Note: the PDK is modified. The flow below ran on ASAP7 with modified .lib files, in which the cells' delays, pin capacitances and power were randomly rescaled. The results are therefore not those of the original ASAP7. The other PDK files (.lef, .gds, wire RC) are unchanged.

[src/rtl/sd_bit_serializer.sv]
// Parallel-to-serial feeder for the sequence detector: buffers words in a small FIFO
// and shifts them out one bit per clock with no gap between back-to-back words.
module sd_bit_serializer #(
  parameter int unsigned WIDTH     = 8,
  parameter int unsigned DEPTH     = 4,
  parameter bit          MSB_FIRST = 1'b1,
  parameter bit          IDLE_BIT  = 1'b0
) (
  input  logic                         clk,
  input  logic                         reset,
  input  logic                         flush,
  input  logic [WIDTH-1:0]             in_data,
  input  logic                         in_valid,
  output logic                         in_ready,
  output logic                         ser_out,
  output logic                         ser_active,
  output logic                         word_done,
  output logic [$clog2(DEPTH+1)-1:0]   fill_level
);

  localparam int unsigned PtrW  = $clog2(DEPTH);
  localparam int unsigned CntW  = $clog2(WIDTH);
  localparam int unsigned FillW = $clog2(DEPTH + 1);

  typedef enum logic [0:0] {StIdle, StShift} state_e;

  logic [WIDTH-1:0] mem_q [DEPTH];
  logic [PtrW-1:0]  wr_ptr_q, wr_ptr_d;
  logic [PtrW-1:0]  rd_ptr_q, rd_ptr_d;
  logic [FillW-1:0] fill_q, fill_d;

  state_e           state_q, state_d;
  logic [CntW-1:0]  cnt_q, cnt_d;
  logic [WIDTH-1:0] shreg_q, shreg_d;
  logic             ser_out_q, ser_out_d;
  logic             active_q, active_d;
  logic             done_q, done_d;

  logic             full, empty, push, pop;
  logic [WIDTH-1:0] head;
  logic             first_bit, next_bit;

  // Shift so that the next bit to send always sits at the output end of the register.
  function automatic logic [WIDTH-1:0] shift_word(input logic [WIDTH-1:0] w);
    if (MSB_FIRST) begin
      return w << 1;
    end else begin
      return w >> 1;
    end
  endfunction

  assign full      = (fill_q == FillW'(DEPTH));
  assign empty     = (fill_q == '0);
  assign in_ready  = !full && !flush;
  assign push      = in_valid && in_ready;
  assign head      = mem_q[rd_ptr_q];
  assign first_bit = MSB_FIRST ? head[WIDTH-1] : head[0];
  assign next_bit  = MSB_FIRST ? shreg_q[WIDTH-1] : shreg_q[0];

  // Shifter / output FSM
  always_comb begin
    state_d   = state_q;
    cnt_d     = cnt_q;
    shreg_d   = shreg_q;
    ser_out_d = IDLE_BIT;
    active_d  = 1'b0;
    done_d    = 1'b0;
    pop       = 1'b0;

    if (flush) begin
      state_d = StIdle;
      cnt_d   = '0;
    end else begin
      unique case (state_q)
        StIdle: begin
          if (!empty) begin
            pop       = 1'b1;
            ser_out_d = first_bit;
            shreg_d   = shift_word(head);
            cnt_d     = CntW'(WIDTH - 1);
            active_d  = 1'b1;
            state_d   = StShift;
          end
        end
        StShift: begin
          if (cnt_q != '0) begin
            ser_out_d = next_bit;
            shreg_d   = shift_word(shreg_q);
            cnt_d     = cnt_q - CntW'(1);
            active_d  = 1'b1;
            done_d    = (cnt_q == CntW'(1));
          end else if (!empty) begin
            // Last bit is on the line: reload now so the next word follows without a gap.
            pop       = 1'b1;
            ser_out_d = first_bit;
            shreg_d   = shift_word(head);
            cnt_d     = CntW'(WIDTH - 1);
            active_d  = 1'b1;
          end else begin
            state_d = StIdle;
          end
        end
        default: state_d = StIdle;
      endcase
    end
  end

  // FIFO bookkeeping
  always_comb begin
    wr_ptr_d = wr_ptr_q;
    rd_ptr_d = rd_ptr_q;
    fill_d   = fill_q;
    if (flush) begin
      wr_ptr_d = '0;
      rd_ptr_d = '0;
      fill_d   = '0;
    end else begin
      if (push) begin
        wr_ptr_d = wr_ptr_q + PtrW'(1);
      end
      if (pop) begin
        rd_ptr_d = rd_ptr_q + PtrW'(1);
      end
      if (push && !pop) begin
        fill_d = fill_q + FillW'(1);
      end else if (pop && !push) begin
        fill_d = fill_q - FillW'(1);
      end
    end
  end

  always_ff @(posedge clk) begin
    if (push) begin
      mem_q[wr_ptr_q] <= in_data;
    end
  end

  always_ff @(posedge clk or posedge reset) begin
    if (reset) begin
      wr_ptr_q  <= '0;
      rd_ptr_q  <= '0;
      fill_q    <= '0;
      state_q   <= StIdle;
      cnt_q     <= '0;
      shreg_q   <= '0;
      ser_out_q <= IDLE_BIT;
      active_q  <= 1'b0;
      done_q    <= 1'b0;
    end else begin
      wr_ptr_q  <= wr_ptr_d;
      rd_ptr_q  <= rd_ptr_d;
      fill_q    <= fill_d;
      state_q   <= state_d;
      cnt_q     <= cnt_d;
      shreg_q   <= shreg_d;
      ser_out_q <= ser_out_d;
      active_q  <= active_d;
      done_q    <= done_d;
    end
  end

  assign ser_out    = ser_out_q;
  assign ser_active = active_q;
  assign word_done  = done_q;
  assign fill_level = fill_q;

endmodule

[config.mk]
export PLATFORM = asap7
export DESIGN_NAME = sd_bit_serializer
export DESIGN_NICKNAME = d
export VERILOG_FILES = /design/src/rtl/sd_bit_serializer.sv
export SDC_FILE = /design/constraint.sdc
export NUM_CORES = 1
export LEC_CHECK = 0
export ABC_AREA = 1
export ABC_CLOCK_PERIOD_IN_PS = 210
export BUFFER_PORTS_ARGS = -buffer_cell BUFx2_ASAP7_75t_R
export CAP_MARGIN = 25
export CORE_ASPECT_RATIO = 1.75
export CORE_MARGIN = 0.5
export CORE_UTILIZATION = 55
export CORNER = TC
export DETAILED_ROUTE_END_ITERATION = 6
export PLACE_DENSITY_LB_ADDON = 0.3
export SLEW_MARGIN = 20
export SYNTH_ARGS = -nofsm -noshare
export SYNTH_HDL_FRONTEND = slang
export SYNTH_SLANG_ARGS = --single-unit
export TC_NLDM_LIB_FILES = /design/modified/asap7sc7p5t_AO_RVT_TT_nldm_211120.lib /design/modified/asap7sc7p5t_INVBUF_RVT_TT_nldm_220122.lib /design/modified/asap7sc7p5t_OA_RVT_TT_nldm_211120.lib /design/modified/asap7sc7p5t_SIMPLE_RVT_TT_nldm_211120.lib /design/modified/asap7sc7p5t_SEQ_RVT_TT_nldm_220123.lib
[constraint.sdc]
# times in ps, capacitances in fF
create_clock -name clk -period 210 [get_ports clk]
set_input_delay 31.5 -clock clk [delete_from_list [all_inputs] [get_ports clk]]
set_output_delay 31.5 -clock clk [all_outputs]
set_load 1 [all_outputs]
[asap7_excerpts/config.mk]
# Excerpt of asap7/config.mk
# A value set with ?= is a default, which the design's own settings replace.
export DONT_USE_CELLS          = *x1p*_ASAP7* *xp*_ASAP7*
export DONT_USE_CELLS          += SDF* ICG*
export IO_PLACER_H             ?= M4
export IO_PLACER_V             ?= M5
export PLACE_DENSITY ?= 0.60
export MIN_ROUTING_LAYER       ?= M2
export MIN_CLK_ROUTING_LAYER   ?= M4
export MAX_ROUTING_LAYER       ?= M7
[asap7_excerpts/tech.lef]
# Excerpt of asap7/lef/asap7_tech_1x_201209.lef
LAYER M1
  TYPE ROUTING ;
  DIRECTION VERTICAL ;
  PITCH 0.036 ;
  WIDTH 0.018 ;
END M1
LAYER M2
  TYPE ROUTING ;
  DIRECTION HORIZONTAL ;
  WIDTH 0.018 ;
  PITCH 0.045 0.036 ;
END M2
LAYER M3
  TYPE ROUTING ;
  DIRECTION VERTICAL ;
  PITCH 0.036 ;
  WIDTH 0.018 ;
END M3
LAYER M4
  TYPE ROUTING ;
  DIRECTION HORIZONTAL ;
  PITCH 0.048 ;
  WIDTH 0.024 ;
END M4
LAYER M5
  TYPE ROUTING ;
  DIRECTION VERTICAL ;
  PITCH 0.048 ;
  WIDTH 0.024 ;
END M5
LAYER M6
  TYPE ROUTING ;
  DIRECTION HORIZONTAL ;
  PITCH 0.064 ;
  WIDTH 0.032 ;
END M6
LAYER M7
  TYPE ROUTING ;
  DIRECTION VERTICAL ;
  PITCH 0.064 ;
  WIDTH 0.032 ;
  TYPE ROUTING ;
  DIRECTION VERTICAL ;
END M7
# Excerpt of asap7/lef/asap7sc7p5t_28_R_1x_220121a.lef
SITE asap7sc7p5t
  CLASS CORE ;
  SIZE 0.054 BY 0.270 ;
END asap7sc7p5t
[asap7_excerpts/setRC.tcl]
# Excerpt of asap7/setRC.tcl
# Resistance in kohm and capacitance in fF, per um of wire. Final timing uses extracted values instead.
set_layer_rc -layer M2 -resistance 4.62311E-02 -capacitance 1.84542E-01
set_layer_rc -layer M3 -resistance 3.63251E-02 -capacitance 1.53955E-01
set_layer_rc -layer M4 -resistance 2.03083E-02 -capacitance 1.89434E-01
set_layer_rc -layer M5 -resistance 1.93005E-02 -capacitance 1.71593E-01
set_layer_rc -layer M6 -resistance 1.18619E-02 -capacitance 1.76146E-01
set_layer_rc -layer M7 -resistance 1.25311E-02 -capacitance 1.47030E-01
set_wire_rc -signal -resistance 3.23151E-02 -capacitance 1.73323E-01
set_wire_rc -clock -resistance 5.13971E-02 -capacitance 1.44549E-01
[asap7_excerpts/modified/cells.lib]
/* modified .lib (not the original values) */
/* Excerpt of the modified library that the flow read. It holds, for a selection of cell families,
   the type with the most total area after synthesis of the first run. It also covers part of the
   worst setup path after synthesis of the first run. Delay tables are given for some arcs of that
   path, cut to the rows and columns near its slews and loads. Of an arc's conditions, only those
   that set its delay on the path are kept. The other tables are samples, cut to their first index
   points. Units and nominal conditions, the same in each file, are given once. Everything else is
   left out. */
/* /design/modified/asap7sc7p5t_AO_RVT_TT_nldm_211120.lib (modified) */
library (asap7sc7p5t_AO_RVT_TT_nldm_211120) {
  delay_model : table_lookup;
  capacitive_load_unit (1,ff);
  leakage_power_unit : "1pW";
  time_unit : "1ps";
  voltage_unit : "1V";
  nom_voltage : 0.7;
  lu_table_template (delay_template_7x7_x1) {
    variable_1 : input_net_transition;
    variable_2 : total_output_net_capacitance;
  }
  cell (AOI21x1_ASAP7_75t_R) {
    area : 0.11664;
    leakage_power () {
      value : 274.231;
    }
    pin (Y) {
      direction : output;
      function : "(!A1 * !B) + (!A2 * !B)";
      max_capacitance : 23.04;
      timing () {
        related_pin : "A1";
        timing_sense : negative_unate;
        timing_type : combinational;
        cell_rise (delay_template_7x7_x1) {
          index_1 ("5, 10");
          index_2 ("0.36, 0.72");
          values ( \
            "6.33247, 7.51672", \
            "7.29906, 8.47208" \
          );
        }
      }
    }
    pin (A1) {
      direction : input;
      capacitance : 1.1904;
      rise_capacitance : 1.17575;
      fall_capacitance : 1.1904;
    }
    pin (A2) {
      direction : input;
      capacitance : 1.03072;
      rise_capacitance : 1.03072;
      fall_capacitance : 1.02984;
    }
    pin (B) {
      direction : input;
      capacitance : 1.21378;
      rise_capacitance : 1.21378;
      fall_capacitance : 1.21167;
    }
  }
}
/* /design/modified/asap7sc7p5t_INVBUF_RVT_TT_nldm_220122.lib (modified) */
library (asap7sc7p5t_INVBUF_RVT_TT_nldm_211120) {
  lu_table_template (delay_template_7x7_x1) {
    variable_1 : input_net_transition;
    variable_2 : total_output_net_capacitance;
  }
  cell (BUFx2_ASAP7_75t_R) {
    area : 0.0729;
    leakage_power () {
      value : 222.374;
    }
    pin (Y) {
      direction : output;
      function : "A";
      max_capacitance : 92.16;
      timing () {
        related_pin : "A";
        timing_sense : positive_unate;
        timing_type : combinational;
        cell_rise (delay_template_7x7_x1) {
          index_1 ("5, 10");
          index_2 ("1.44, 2.88, 5.76");
          values ( \
            "11.826, 14.1413, 18.3136", \
            "13.0674, 15.3341, 19.5828" \
          );
        }
      }
    }
    pin (A) {
      direction : input;
      capacitance : 0.609078;
      rise_capacitance : 0.609078;
      fall_capacitance : 0.609022;
    }
  }
  cell (INVx1_ASAP7_75t_R) {
    area : 0.04374;
    leakage_power () {
      value : 55.2515;
    }
    pin (Y) {
      direction : output;
      function : "!A";
      max_capacitance : 46.08;
      timing () {
        related_pin : "A";
        timing_sense : negative_unate;
        timing_type : combinational;
        cell_rise (delay_template_7x7_x1) {
          index_1 ("10, 20, 40");
          index_2 ("1.44, 2.88, 5.76");
          values ( \
            "10.8028, 16.101, 26.7263", \
            "14.1998, 19.6831, 30.1855", \
            "19.2497, 26.2596, 37.1646" \
          );
        }
      }
    }
    pin (A) {
      direction : input;
      capacitance : 0.781109;
      rise_capacitance : 0.781109;
      fall_capacitance : 0.780755;
    }
  }
}
/* /design/modified/asap7sc7p5t_OA_RVT_TT_nldm_211120.lib (modified) */
library (asap7sc7p5t_OA_RVT_TT_nldm_211120) {
  lu_table_template (delay_template_7x7_x1) {
    variable_1 : input_net_transition;
    variable_2 : total_output_net_capacitance;
  }
  cell (OA21x2_ASAP7_75t_R) {
    area : 0.10206;
    leakage_power () {
      value : 202.717;
    }
    pin (Y) {
      direction : output;
      function : "(A1 * B) + (A2 * B)";
      max_capacitance : 92.16;
      timing () {
        related_pin : "A1";
        timing_sense : positive_unate;
        timing_type : combinational;
        cell_rise (delay_template_7x7_x1) {
          index_1 ("5, 10, 20");
          index_2 ("1.44, 2.88");
          values ( \
            "17.6693, 20.7587", \
            "18.9433, 22.0306", \
            "21.7164, 24.7567" \
          );
        }
      }
    }
    pin (A1) {
      direction : input;
      capacitance : 0.565778;
      rise_capacitance : 0.558088;
      fall_capacitance : 0.565778;
    }
    pin (A2) {
      direction : input;
      capacitance : 0.596589;
      rise_capacitance : 0.595602;
      fall_capacitance : 0.596589;
    }
    pin (B) {
      direction : input;
      capacitance : 0.584107;
      rise_capacitance : 0.584107;
      fall_capacitance : 0.576413;
    }
  }
}
/* /design/modified/asap7sc7p5t_SIMPLE_RVT_TT_nldm_211120.lib (modified) */
library (asap7sc7p5t_SIMPLE_RVT_TT_nldm_211120) {
  lu_table_template (delay_template_7x7_x1) {
    variable_1 : input_net_transition;
    variable_2 : total_output_net_capacitance;
  }
  power_lut_template (power_template_7x7_x1) {
    variable_1 : input_transition_time;
    variable_2 : total_output_net_capacitance;
  }
  cell (AND5x1_ASAP7_75t_R) {
    area : 0.11664;
    leakage_power () {
      value : 156.292;
    }
    pin (Y) {
      direction : output;
      function : "(A * B * C * D * E)";
      max_capacitance : 368.64;
      timing () {
        related_pin : "A";
        timing_sense : positive_unate;
        timing_type : combinational;
        cell_rise (delay_template_7x7_x1) {
          index_1 ("5, 10, 20");
          index_2 ("5.76, 11.52");
          values ( \
            "51.7602, 73.8804", \
            "52.8035, 74.9106", \
            "54.9727, 77.1111" \
          );
        }
      }
    }
    pin (A) {
      direction : input;
      capacitance : 0.680399;
      rise_capacitance : 0.677877;
      fall_capacitance : 0.680399;
    }
    pin (B) {
      direction : input;
      capacitance : 0.617314;
      rise_capacitance : 0.617314;
      fall_capacitance : 0.603214;
    }
    pin (C) {
      direction : input;
      capacitance : 0.616089;
      rise_capacitance : 0.616089;
      fall_capacitance : 0.60045;
    }
    pin (D) {
      direction : input;
      capacitance : 0.617988;
      rise_capacitance : 0.617988;
      fall_capacitance : 0.600952;
    }
    pin (E) {
      direction : input;
      capacitance : 0.666632;
      rise_capacitance : 0.666632;
      fall_capacitance : 0.648272;
    }
  }
  cell (FAx1_ASAP7_75t_R) {
    area : 0.20412;
    leakage_power () {
      value : 418.012;
    }
    pin (CON) {
      direction : output;
      function : "(!A * !B) + (!A * !CI) + (!B * !CI)";
      max_capacitance : 46.08;
      timing () {
        related_pin : "CI";
        timing_sense : negative_unate;
        timing_type : combinational;
        when : "(A * !B)";
        cell_fall (delay_template_7x7_x1) {
          index_1 ("10, 20");
          index_2 ("0.72, 1.44, 2.88");
          values ( \
            "12.467, 15.8536, 22.4866", \
            "14.9194, 18.3273, 25.0352" \
          );
        }
      }
    }
    pin (SN) {
      direction : output;
      function : "(A * B * !CI) + (A * !B * CI) + (!A * B * CI) + (!A * !B * !CI)";
      max_capacitance : 46.08;
    }
    pin (A) {
      direction : input;
      capacitance : 1.80869;
      rise_capacitance : 1.80506;
      fall_capacitance : 1.80869;
    }
    pin (B) {
      direction : input;
      capacitance : 1.97674;
      rise_capacitance : 1.9759;
      fall_capacitance : 1.97674;
    }
    pin (CI) {
      direction : input;
      capacitance : 1.47952;
      rise_capacitance : 1.47738;
      fall_capacitance : 1.47952;
    }
  }
  cell (NAND2x1_ASAP7_75t_R) {
    area : 0.08748;
    leakage_power () {
      value : 124.993;
    }
    pin (Y) {
      direction : output;
      function : "(!A) + (!B)";
      max_capacitance : 46.08;
      internal_power () {
        related_pin : "B";
        rise_power (power_template_7x7_x1) {
          index_1 ("5, 10");
          index_2 ("0.72, 1.44, 2.88");
          values ( \
            "0.273392, 0.284267, 0.293076", \
            "0.262636, 0.271157, 0.281013" \
          );
        }
      }
    }
    pin (A) {
      direction : input;
      capacitance : 1.28724;
      rise_capacitance : 1.28724;
      fall_capacitance : 1.24016;
    }
    pin (B) {
      direction : input;
      capacitance : 1.28743;
      rise_capacitance : 1.2855;
      fall_capacitance : 1.28743;
    }
  }
  cell (NAND2x2_ASAP7_75t_R) {
    area : 0.1458;
    pin (Y) {
      direction : output;
      function : "(!A) + (!B)";
      max_capacitance : 92.16;
      timing () {
        related_pin : "A";
        timing_sense : negative_unate;
        timing_type : combinational;
        cell_fall (delay_template_7x7_x1) {
          index_1 ("10, 20, 40");
          index_2 ("1.44, 2.88, 5.76, 11.52");
          values ( \
            "4.46711, 5.55742, 7.69055, 11.9179", \
            "5.36724, 6.64749, 8.93897, 13.1767", \
            "6.6659, 8.25287, 10.9468, 15.6153" \
          );
        }
      }
    }
    pin (A) {
      direction : input;
      capacitance : 2.49866;
      rise_capacitance : 2.49866;
      fall_capacitance : 2.4018;
    }
    pin (B) {
      direction : input;
      capacitance : 2.65138;
      rise_capacitance : 2.64958;
      fall_capacitance : 2.65138;
    }
  }
  cell (NOR2x1_ASAP7_75t_R) {
    area : 0.08748;
    leakage_power () {
      value : 182.179;
    }
    pin (Y) {
      direction : output;
      function : "(!A * !B)";
      max_capacitance : 46.08;
      timing () {
        related_pin : "A";
        timing_sense : negative_unate;
        timing_type : combinational;
        cell_fall (delay_template_7x7_x1) {
          index_1 ("10, 20, 40");
          index_2 ("2.88, 5.76");
          values ( \
            "9.2118, 14.1659", \
            "11.0745, 15.9451", \
            "14.5938, 19.648" \
          );
        }
      }
      internal_power () {
        related_pin : "B";
        rise_power (power_template_7x7_x1) {
          index_1 ("5, 10, 20");
          index_2 ("0.72, 1.44, 2.88");
          values ( \
            "0.184746, 0.188366, 0.190968", \
            "0.178889, 0.18446, 0.186005", \
            "0.174867, 0.177836, 0.181134" \
          );
        }
      }
    }
    pin (A) {
      direction : input;
      capacitance : 1.20163;
      rise_capacitance : 1.15649;
      fall_capacitance : 1.20163;
    }
    pin (B) {
      direction : input;
      capacitance : 1.22062;
      rise_capacitance : 1.22062;
      fall_capacitance : 1.21765;
    }
  }
  cell (OR3x1_ASAP7_75t_R) {
    area : 0.08748;
    leakage_power () {
      value : 114.592;
    }
    pin (Y) {
      direction : output;
      function : "(A) + (B) + (C)";
      max_capacitance : 46.08;
      timing () {
        related_pin : "A";
        timing_sense : positive_unate;
        timing_type : combinational;
        cell_rise (delay_template_7x7_x1) {
          index_1 ("5, 10, 20");
          index_2 ("0.72, 1.44");
          values ( \
            "7.98282, 9.819", \
            "8.98824, 10.8209", \
            "10.7132, 12.5504" \
          );
        }
      }
    }
    pin (A) {
      direction : input;
      capacitance : 0.845858;
      rise_capacitance : 0.845858;
      fall_capacitance : 0.842859;
    }
    pin (B) {
      direction : input;
      capacitance : 0.790879;
      rise_capacitance : 0.774692;
      fall_capacitance : 0.790879;
    }
    pin (C) {
      direction : input;
      capacitance : 0.791288;
      rise_capacitance : 0.773591;
      fall_capacitance : 0.791288;
    }
  }
  cell (TIEHIx1_ASAP7_75t_R) {
    area : 0.04374;
    leakage_power () {
      value : 1.85889;
    }
    pin (H) {
      direction : output;
      function : "1";
    }
  }
  cell (XOR2x2_ASAP7_75t_R) {
    area : 0.16038;
    leakage_power () {
      value : 430.731;
    }
    pin (Y) {
      direction : output;
      function : "(A * !B) + (!A * B)";
      max_capacitance : 92.16;
      timing () {
        related_pin : "B";
        timing_sense : negative_unate;
        timing_type : combinational;
        when : "A";
        cell_rise (delay_template_7x7_x1) {
          index_1 ("10, 20, 40");
          index_2 ("1.44, 2.88, 5.76");
          values ( \
            "19.5367, 21.6973, 25.3966", \
            "21.5115, 23.6718, 27.3821", \
            "24.8609, 27.0588, 30.7667" \
          );
        }
      }
    }
    pin (A) {
      direction : input;
      capacitance : 1.12342;
      rise_capacitance : 1.02376;
      fall_capacitance : 1.12342;
    }
    pin (B) {
      direction : input;
      capacitance : 1.18588;
      rise_capacitance : 1.18588;
      fall_capacitance : 1.17649;
    }
  }
}
/* /design/modified/asap7sc7p5t_SEQ_RVT_TT_nldm_220123.lib (modified) */
library (asap7sc7p5t_SEQ_RVT_TT_nldm_220123) {
  lu_table_template (delay_template_7x7) {
    variable_1 : input_net_transition;
    variable_2 : total_output_net_capacitance;
  }
  power_lut_template (passive_power_template_7x1) {
    variable_1 : input_transition_time;
  }
  cell (DFFASRHQNx1_ASAP7_75t_R) {
    area : 0.37908;
    pin (QN) {
      direction : output;
      function : "IQN";
      max_capacitance : 46.08;
      timing () {
        related_pin : "CLK";
        timing_sense : non_unate;
        timing_type : rising_edge;
        cell_fall (delay_template_7x7) {
          index_1 ("5, 10, 20");
          index_2 ("1.44, 2.88, 5.76");
          values ( \
            "40.1118, 46.3791, 55.6453", \
            "41.302, 47.5723, 56.8384", \
            "43.6197, 49.8913, 59.159" \
          );
        }
      }
    }
    pin (CLK) {
      direction : input;
      capacitance : 0.624914;
      rise_capacitance : 0.624914;
      fall_capacitance : 0.62248;
    }
    pin (D) {
      direction : input;
      capacitance : 0.758267;
      rise_capacitance : 0.758267;
      fall_capacitance : 0.754319;
    }
    pin (RESETN) {
      direction : input;
      capacitance : 0.998717;
      rise_capacitance : 0.998717;
      fall_capacitance : 0.995387;
    }
    pin (SETN) {
      direction : input;
      capacitance : 1.45726;
      rise_capacitance : 1.45427;
      fall_capacitance : 1.45726;
    }
    ff (IQN,IQNN) {
      clear : "!SETN";
      clocked_on : "CLK";
      next_state : "!D";
      preset : "!RESETN";
    }
  }
  cell (DFFHQNx1_ASAP7_75t_R) {
    area : 0.2916;
    leakage_power () {
      value : 353.795;
    }
    pin (QN) {
      direction : output;
      function : "IQN";
      max_capacitance : 46.08;
    }
    pin (CLK) {
      direction : input;
      capacitance : 0.640894;
      rise_capacitance : 0.64053;
      fall_capacitance : 0.640894;
      internal_power () {
        when : "(!D * !QN)";
        fall_power (passive_power_template_7x1) {
          index_1 ("5, 10");
          values ( \
            "0.56236, 0.558997" \
          );
        }
      }
    }
    pin (D) {
      direction : input;
      capacitance : 0.75441;
      rise_capacitance : 0.75441;
      fall_capacitance : 0.750203;
    }
    ff (IQN,IQNN) {
      clocked_on : "CLK";
      next_state : "!D";
    }
  }
}
Results with the modified .lib:
# Use of the excerpt's cells after synthesis of the first run
# synth_cells_by_type
cell_type	n	area_um2
NAND2x1	117	10.235
DFFHQNx1	32	9.331
DFFASRHQNx1	21	7.961
NOR2x1	55	4.811
INVx1	61	2.668
OR3x1	20	1.750
AOI21x1	9	1.050
BUFx2	12	0.875
NAND2x2	4	0.583
XOR2x2	3	0.481
OA21x2	3	0.306
FAx1	1	0.204
AND5x1	1	0.117
TIEHIx1	1	0.044
types not in the excerpt (13)	54	5.978
all cells	394	46.394

# Slew, load and delay along the worst setup path after synthesis of the first run
# Ideal clock, no wire load.
# synth_path_start
kind	reg-to-reg
launch_clock_arrival_ps	0.0
# synth_path_arcs
cell_type	pins	edges	input_transition_ps	output_load_fF	cell_delay_ps
DFFASRHQNx1	CLK -> QN	rise -> fall	0.0	5.67	54.2
INVx3	A -> Y	fall -> rise	38.5	3.73	17.2
NOR2x1	A -> Y	rise -> fall	19.5	3.22	11.6
INVx1	A -> Y	fall -> rise	14.7	2.50	16.4
NAND2x2	A -> Y	rise -> fall	23.4	5.22	8.8
NAND2x1	B -> Y	fall -> rise	11.9	2.76	9.8
FAx1	CI -> CON	rise -> fall	17.2	1.18	16.4
XOR2x2	B -> Y	fall -> rise	26.4	2.07	23.5
INVx1	A -> Y	rise -> fall	9.0	1.24	8.5
NAND2x1	A -> Y	fall -> rise	10.0	1.68	8.2
NAND3x1	A -> Y	rise -> fall	11.0	1.29	5.3
NAND2x1	B -> Y	fall -> rise	8.3	0.76	5.0
# synth_path_end
t_arrival_ps	184.9
required_time_ps	197.2
path_slack_ps	12.4

Results with the modified .lib:
==> results.txt, run 1 <==
* Setup Crit Path Kind: reg -> reg
* Flops & latches, synth: 53
* End point of the critical path: fill_level[2]
- By area the synthesized netlist is led by NAND2x1_ASAP7_75t_R 22%, DFFHQNx1_ASAP7_75t_R 20%, DFFASRHQNx1_ASAP7_75t_R 17%.
- Of the synthesized area, sequential elements account for 37.3%.
- Count of placed standard cells including taps: 512
- Filler Cell Count: 496
- Class of the tightest hold or removal check: in -> reg
- Gates resized during post-CTS repair numbered 0.
- Clk root buf: BUFx4_ASAP7_75t_R
- Final net count: 444
- The first TritonRoute pass finished after 2 iterations.
- The post-route netlist has 13.2% of its cells at a drive strength greater than 1.
- At the later pin of the worst-skew pair, clock insertion delay measures 43 ps.
* Power per cell area: 36400 mW/mm^2
- In the routed design, unresolved DRC markers number 0.
* CP cell instances: NAND2x2 -> NOR2x1 -> INVx1 -> NAND2x2 -> NAND2x1 -> FAx1 -> XOR2x2 -> INVx1 -> NAND2x1 -> NAND3x1 -> NAND2x1
- In the synthesized netlist the async set-or-reset flop fraction comes to 39.6%.
- Drt total wl: 710 um
- The final critical path takes up 94.5% of the cycle.
- The number of clock buffers added by TritonCTS is 5.
- Mean Syn Cell Area: 0.118 um^2
- Count of routing violations after the opening detailed-route iteration: 31
* Post-synthesis instance area: 46.4 um^2
- TritonCTS clock tree: built
* Placer congestion estimate: 0.534
- Longest individual stage delay on the worst path: 57 ps
- Across all register-to-register paths, the minimum setup slack is 12 ps.
* Detail-routed net length per standard cell: 1.37 um
* Final core area utilization: 62.9%
- In this run the remaining antenna-violating nets after routing total 0.
* Hold Worst Slack: 6.07 ps
- Max-Slew Margin vs Limit: 75.2%
- In this run the static leakage power is 52.6 nW.
- Number of hold violations in the final report: 0
- For this run, the number of Yosys warnings is 1.
* Setup TNS Final: 0 ps
- Cell count after synthesis: 394
- Summed over all layers, the global routing overflow is 0.
* Hold buffer count at CTS: 0
* Global-route wire length before repair: 1.24 mm
- The total area inside the core boundary comes to 81.5 um^2.
- The most numerous cell type found on the critical path is NAND2x1_ASAP7_75t_R.
- The die covers 104 um^2.
* Vias per Instance: 5.59
* Clk_skew: 3.96 ps
* Required time at the endpoint of the critical path: 243 ps
- NAND2x1_ASAP7_75t_R is the most common cell in the netlist.
- Worst-case vdd ir drop: 6.56 mV
* Maximum number of pins on one net before global-route repair: 34
- The final route contains 2907 vias.
- Data on the critical path arrives at its endpoint at 231 ps.
* Sum of net half-perimeters after detailed placement: 531 um
- Library cells used by synthesis: 27
* Post-route minimum period: 198 ps
- Status: complete, no violations
* Measured slew at the worst slew-check pin: 79.5 ps
- Total global routing track utilization: 9.54%
- Sinks on Clock Net: 53
- Tracing the worst setup path back leads to its startpoint at fill_level[0].
* MaxCap Viol Count: 0
- Summed over its instances, the top area cell type makes up 22.1% of the synthesized netlist area.
* Maximum net fanout on the critical path: 5
- The die is 7.94 um wide.
- Most common library cells after synthesis: 117 x NAND2x1_ASAP7_75t_R, 61 x INVx1_ASAP7_75t_R, 55 x NOR2x1_ASAP7_75t_R
* Worst reg2reg startpoint: fill_level[0]
- Site Rows: 44
- CP max stage cell: DFFASRHQNx1_ASAP7_75t_R
* Count of pins over their slew limit: 0
- Antenna diode instance count: 0
- The synthesized design spends more area on one cell type than any other, namely NAND2x1_ASAP7_75t_R.
- Vert. Die Dim: 13.1 um
* Worst R2R End: fill_level[2]
* Prevailing post-synth register cell: DFFHQNx1_ASAP7_75t_R
- Measured in cells, the most critical reg-to-reg path has a length of 11.
- Setup repair after global routing missed its margin: false
- Via count of the first global-routing pass: 2941
- Excluding fillers, the count of instances in the completed layout stands at 520.
* Area overhead of the layout relative to synthesis: 10.5%
- Clock transition time at the flip-flop clock pins of the worst setup and hold paths: 24 ps
* Count of final setup violators: 0
- For this configuration, the core starts out at a cell density of 56.9%.
- Max Buffers Root-to-Sink: 2
* CP startpoint kind: flop
- In this run the post-CTS setup repair buffer count came out at 0.
* Highest Clock Rate: 5.04 GHz
* # port buffers: 18
- H-tree levels: 2
- In this run the count of I/O pins placed on the die edge is 19.
- Area of the multi-input gates: 24.3 um^2
* FF/Latch Area: 17.3 um^2
* Critical Path Sink Type: flop
==> stage by stage <==
stage / total power [W] / cell area (um^2) / setup slack, ps
2_1_floorplan: 0.00161 / 47.3 / 12.4
3_3_place_gp: 0.00168 / 50.5 / 17.6
3_5_place_dp: 0.00169 / 50.5 / 14.2
4_1_cts: 0.00188 / 51.3 / 11.8
5_1_grt: 0.00194 / 51.3 / 3.24
6_report: 0.00187 / 51.3 / 11.5
==> per-layer routing <==
| layer | GRT usage [%] | vias to the layer above | routed length (um) |
|---|---|---|---|
| M5 | 2.67 | 0 | 15 |
| M4 | 1.85 | 19 | 37 |
| M3 | 23.0 | 110 | 427 |
| M2 | 17.6 | 1544 | 230 |
| M6 | 0 | 0 | 0 |
| M1 | - | 1234 | - |
| M7 | 0 | - | 0 |
==> layout by cell type (no fill, tap or decap), drive strengths merged <==
cell type	instances
NOR3	1
NAND2	121
NAND3	7
DFFASRHQN	21
OR3	20
OA211	1
AO21	10
XOR2	3
OAI21	2
AND5	1
OR4	16
INV	67
XNOR2	1
OA21	3
TIEHI	21
BUF	37
AOI21	9
NOR2	58
FA	1
DFFHQN	32
==> worst max-delay path, delay by kind of cell (launching register included) <==
kind | cells | cell delay (ps)
simple gates | 7 | 63
flops | 1 | 57
buf+inv | 2 | 26
xor+xnor | 1 | 24
fa+ha+maj | 1 | 16
==> kinds of logic (layout without fill, tap and decap cells) <==
kind of cell	Yosys count	count (layout)	share of synthesized area, %
adders and majority gates	1	1	0.440
xor gates and xnor gates	4	4	1.38
DFF	53	53	37.3
and+or+nand+nor	224	224	44.9
other	1	21	0.0943
buffers and inverters	86	104	10.3
AOI/OAI and AO/OA	25	25	5.56
==> registers in the layout, summed over array words and instances, names as in the netlist <==
signal and count:
cnt_q 3, fill_level 3, mem_q 32, rd_ptr_q 2, ser_active 1, ser_out 1
shreg_q 8, word_done 1, wr_ptr_q 2
==> worst min path at each step <==
stage	slack (ps)	cells past startpoint	to	startpoint
floorplan	40	1	shreg_q[0]	shreg_q[0]
global placement	42	1	shreg_q[0]	shreg_q[0]
detailed placement	41	1	shreg_q[0]	shreg_q[0]
CTS	6	2	ser_out	flush
global route	5	2	ser_out	flush
finish	6	2	ser_out	flush
==> area by class of cell <==
type | instances | share of cell area, %
Inverter | 65 | 5.75
Tap cell | 88 | 5.01
Clock buffer | 6 | 1.19
Multi-Input combinational cell | 254 | 47.4
Sequential cell | 53 | 33.7
Clock inverter | 2 | 0.284
Tie cell | 21 | 1.79
Timing Repair Buffer | 31 | 4.89
==> power breakdown <==
group          switching, W  internal, W  leakage, nW
Sequential        0.0000982     0.000508         16.6
Clock              0.000120    0.0000711         1.33
Combinational      0.000660     0.000411         34.6
Total              0.000879     0.000990         52.6
Note: power is estimated with default switching activity, not from simulation.
==> inputs of run 2 (changes only) <==
--- a/config.mk
+++ b/config.mk
@@ -6,7 +6,6 @@
 export NUM_CORES = 1
 export LEC_CHECK = 0
 export ABC_AREA = 1
-export ABC_CLOCK_PERIOD_IN_PS = 210
 export BUFFER_PORTS_ARGS = -buffer_cell BUFx2_ASAP7_75t_R
 export CAP_MARGIN = 25
 export CORE_ASPECT_RATIO = 1.75
@@ -14,7 +13,8 @@
 export CORE_UTILIZATION = 55
 export CORNER = TC
 export DETAILED_ROUTE_END_ITERATION = 6
-export PLACE_DENSITY_LB_ADDON = 0.3
+export PLACE_DENSITY_LB_ADDON = 0.2
+export REMOVE_ABC_BUFFERS = 1
 export SLEW_MARGIN = 20
 export SYNTH_ARGS = -nofsm -noshare
 export SYNTH_HDL_FRONTEND = slang
Results with the modified .lib:
==> results.txt, run 2 (synthesis gave the netlist of run 1 again) <==
- The run finished with clean final reports.
- Worst skew pair latency: 44 ps (about the same)
- Antenna diode instance count: 0 (unchanged)
- The number of flip-flops in the largest register is 32 (unchanged).
* H-tree levels: 2 (unchanged)
* Count of pins over their slew limit: 0 (unchanged)
- The routed via count divided by cell count came to 5.49 (-1.9%).
- The final-layout worst hold slack came to 6.76 ps (+0.685 ps).
- The top cell types in the final layout, fill and taps aside, are 117 x NAND2x1_ASAP7_75t_R, 61 x INVx1_ASAP7_75t_R, 55 x NOR2x1_ASAP7_75t_R.
* Max Buffers Root-to-Sink: 2 (unchanged)
* Internal reg-to-reg setup slack: 12 ps (about the same)
- The number of detailed-route iterations in the first pass came to 4 (+2).
- The largest individual stage delay along the critical path comes from the cell DFFASRHQNx1_ASAP7_75t_R.
- Setup repair after global routing missed its margin: false
- FF/Latch Area: 17.3 um^2 (unchanged)
* Count of routing violations after the opening detailed-route iteration: 23 (-26%)
* Filler Cell Count: 476 (-4.0%)
- The largest registers in the layout are mem_q (32), shreg_q (8).
- The leakage power total is 52.7 nW (+0.14%).
* TritonCTS clock tree: built
- Vert. Die Dim: 13.1 um (unchanged)
- The register with the most flip-flops in the final layout is mem_q.
- The combined area of the multi-input logic cells came to 24.3 um^2 (unchanged).
* Initial core utilization: 56.9% (unchanged)
- Total via count in the routed design: 2853 (-1.9%)
- The total clock buffers created by CTS is 5 (unchanged).
* Clk_skew: 5.05 ps (+1.09 ps)
* Required time at the endpoint of the critical path: 242 ps (about the same)
- The relative area change from synthesis to final layout came to 10.5% (unchanged).
- Final net count: 444 (unchanged)
- The placement row count is 44 (unchanged).
* Number of buffers added for setup after CTS: 0 (unchanged)
- Fraction of final layout cells with drive strength greater than 1: 13.4% (+0.23 points)
- Core Region: 81.5 um^2 (unchanged)
- Worst setup slack after layout: 11.8 ps (+0.302 ps)
* Power consumption: 0.00187 W (about the same)
- Arrival time reported for the critical path endpoint: 230 ps (about the same)
* Power per cell area: 36400 mW/mm^2 (about the same)
* Class of the tightest hold or removal check: in -> reg
- The worst setup path is captured at a flop.
* Most frequent standard cell in the layout excluding fill and tap cells: NAND2x1_ASAP7_75t_R
- Quantity of gates resized following cts: 0 (unchanged)
- The number of maximum-capacitance constraint violations came to 0 (unchanged).
* Top cell family by delay on the critical path: simple AND/OR/NAND/NOR gates
- Drt total wl: 720 um (+1.4%)
- CP startpoint kind: flop
- Global-route wire length before repair: 1.23 mm (-0.81%)
* Sum of net half-perimeters after detailed placement: 516 um (-2.9%)
- The relative slew slack came to 69.9% (-5.2 points).
- Measured slew at the worst slew-check pin: 96.2 ps (+16.7 ps)
* Total global routing track utilization: 9.50% (-0.043 points)
- The maximum ir drop on the vdd rail came to 7.87 mV (+20%).
* CP cell instances: NAND2x2 -> NOR2x1 -> INVx1 -> NAND2x2 -> NAND2x1 -> FAx1 -> XOR2x2 -> INVx1 -> NAND2x1 -> NAND3x1 -> NAND2x1
- Pre-CTS setup slack: 14.3 ps (+0.0678 ps)
- The final sum of negative setup slack came to 0 ps (unchanged).
- DRT antenna net count: 0 (unchanged)
* Maximum number of pins on one net before global-route repair: 34 (unchanged)
* Post-route minimum period: 198 ps (-0.302 ps)
* Count of final setup violators: 0 (unchanged)
* Hold buffer count at CTS: 0 (unchanged)
* Clock transition time at the flip-flop clock pins of the worst setup and hold paths: 23 ps (about the same)
- The highest fanout seen on the critical path came to 5 (unchanged).
- Sinks on Clock Net: 53 (unchanged)
- The die outline area came to 104 um^2 (unchanged).
- Via count of the first global-routing pass: 2750 (-6.5%)
- Clk root buf: BUFx4_ASAP7_75t_R
- By instance count, the cell type seen most on the critical path is NAND2x1_ASAP7_75t_R.
- Boundary pin count: 19 (unchanged)
* Crit share post-route: 94.4% (-0.14 points)
- The die width came to 7.94 um (unchanged).
* Buffers and inverters on the worst path: 2 (unchanged)
- The worst setup path is of the reg -> reg kind.
- The average wire per cell in the routed design is 1.38 um (+1.4%).
* Number of hold violations in the final report: 0 (unchanged)
* Highest Clock Rate: 5.05 GHz (+0.15%)
- The last weighted congestion value of the routability-driven placer was 0.535 (+0.28%).
- # port buffers: 18 (unchanged)
- The biggest cell delay along the critical path is 57 ps (about the same).
* GRT Residual Overflow: 0 (unchanged)
- The total DRC errors in the routed layout was 0 (unchanged).
==> run 2: final cells by class <==
type	instances	share of cell area (%)
clock inverter	1	0.199
sequential	53	33.7
inverter	65	5.75
tie	21	1.79
multi-input combinational	254	47.4
tap	88	5.01
clock buffer	7	1.28
timing repair buffer	31	4.89
==> run 2: report_power, final <==
group | internal, W | switching, W | leakage [nW] | total (W)
clock network | 0.0000714 | 0.000119 | 1.33 | 0.000190
logic | 0.000413 | 0.000651 | 34.7 | 0.00106
registers | 0.000508 | 0.000107 | 16.6 | 0.000615
total | 0.000992 | 0.000877 | 52.7 | 0.00187
==> run 2: path summary, 6_finish.rpt <==
| kind | from | to | cells after the start |
|---|---|---|---|
| min in group asynchronous | reset | ser_out | 3 |
| worst max-delay path | fill_level[0] | fill_level[2] | 11 |
| worst max register to register | fill_level[0] | fill_level[2] | 11 |
| max in group asynchronous | reset | shreg_q[4] | 3 |
| worst min-delay path | flush | ser_out | 2 |
| worst min register to register | shreg_q[0] | shreg_q[0] | 1 |
==> run 2: layer usage <==
layer,share of wire (%),routed length (um),up-vias,global-route usage (%)
M3,57,410,81,21.0
M6,0,0,0,0
M1,-,-,1234,-
M7,0,0,-,0
M5,2.5,18,0,3.11
M2,36,256,1523,19.7
M4,4.9,35,15,1.77
==> run 2: through the flow <==
stage	util, %	instance area [um^2]	cells
2_1_floorplan	-	45.4	393
3_3_place_gp	62.0	50.5	512
3_5_place_dp	62.0	50.5	512
4_1_cts	62.9	51.3	520
5_1_grt	62.9	51.3	520
6_report	62.9	51.3	520
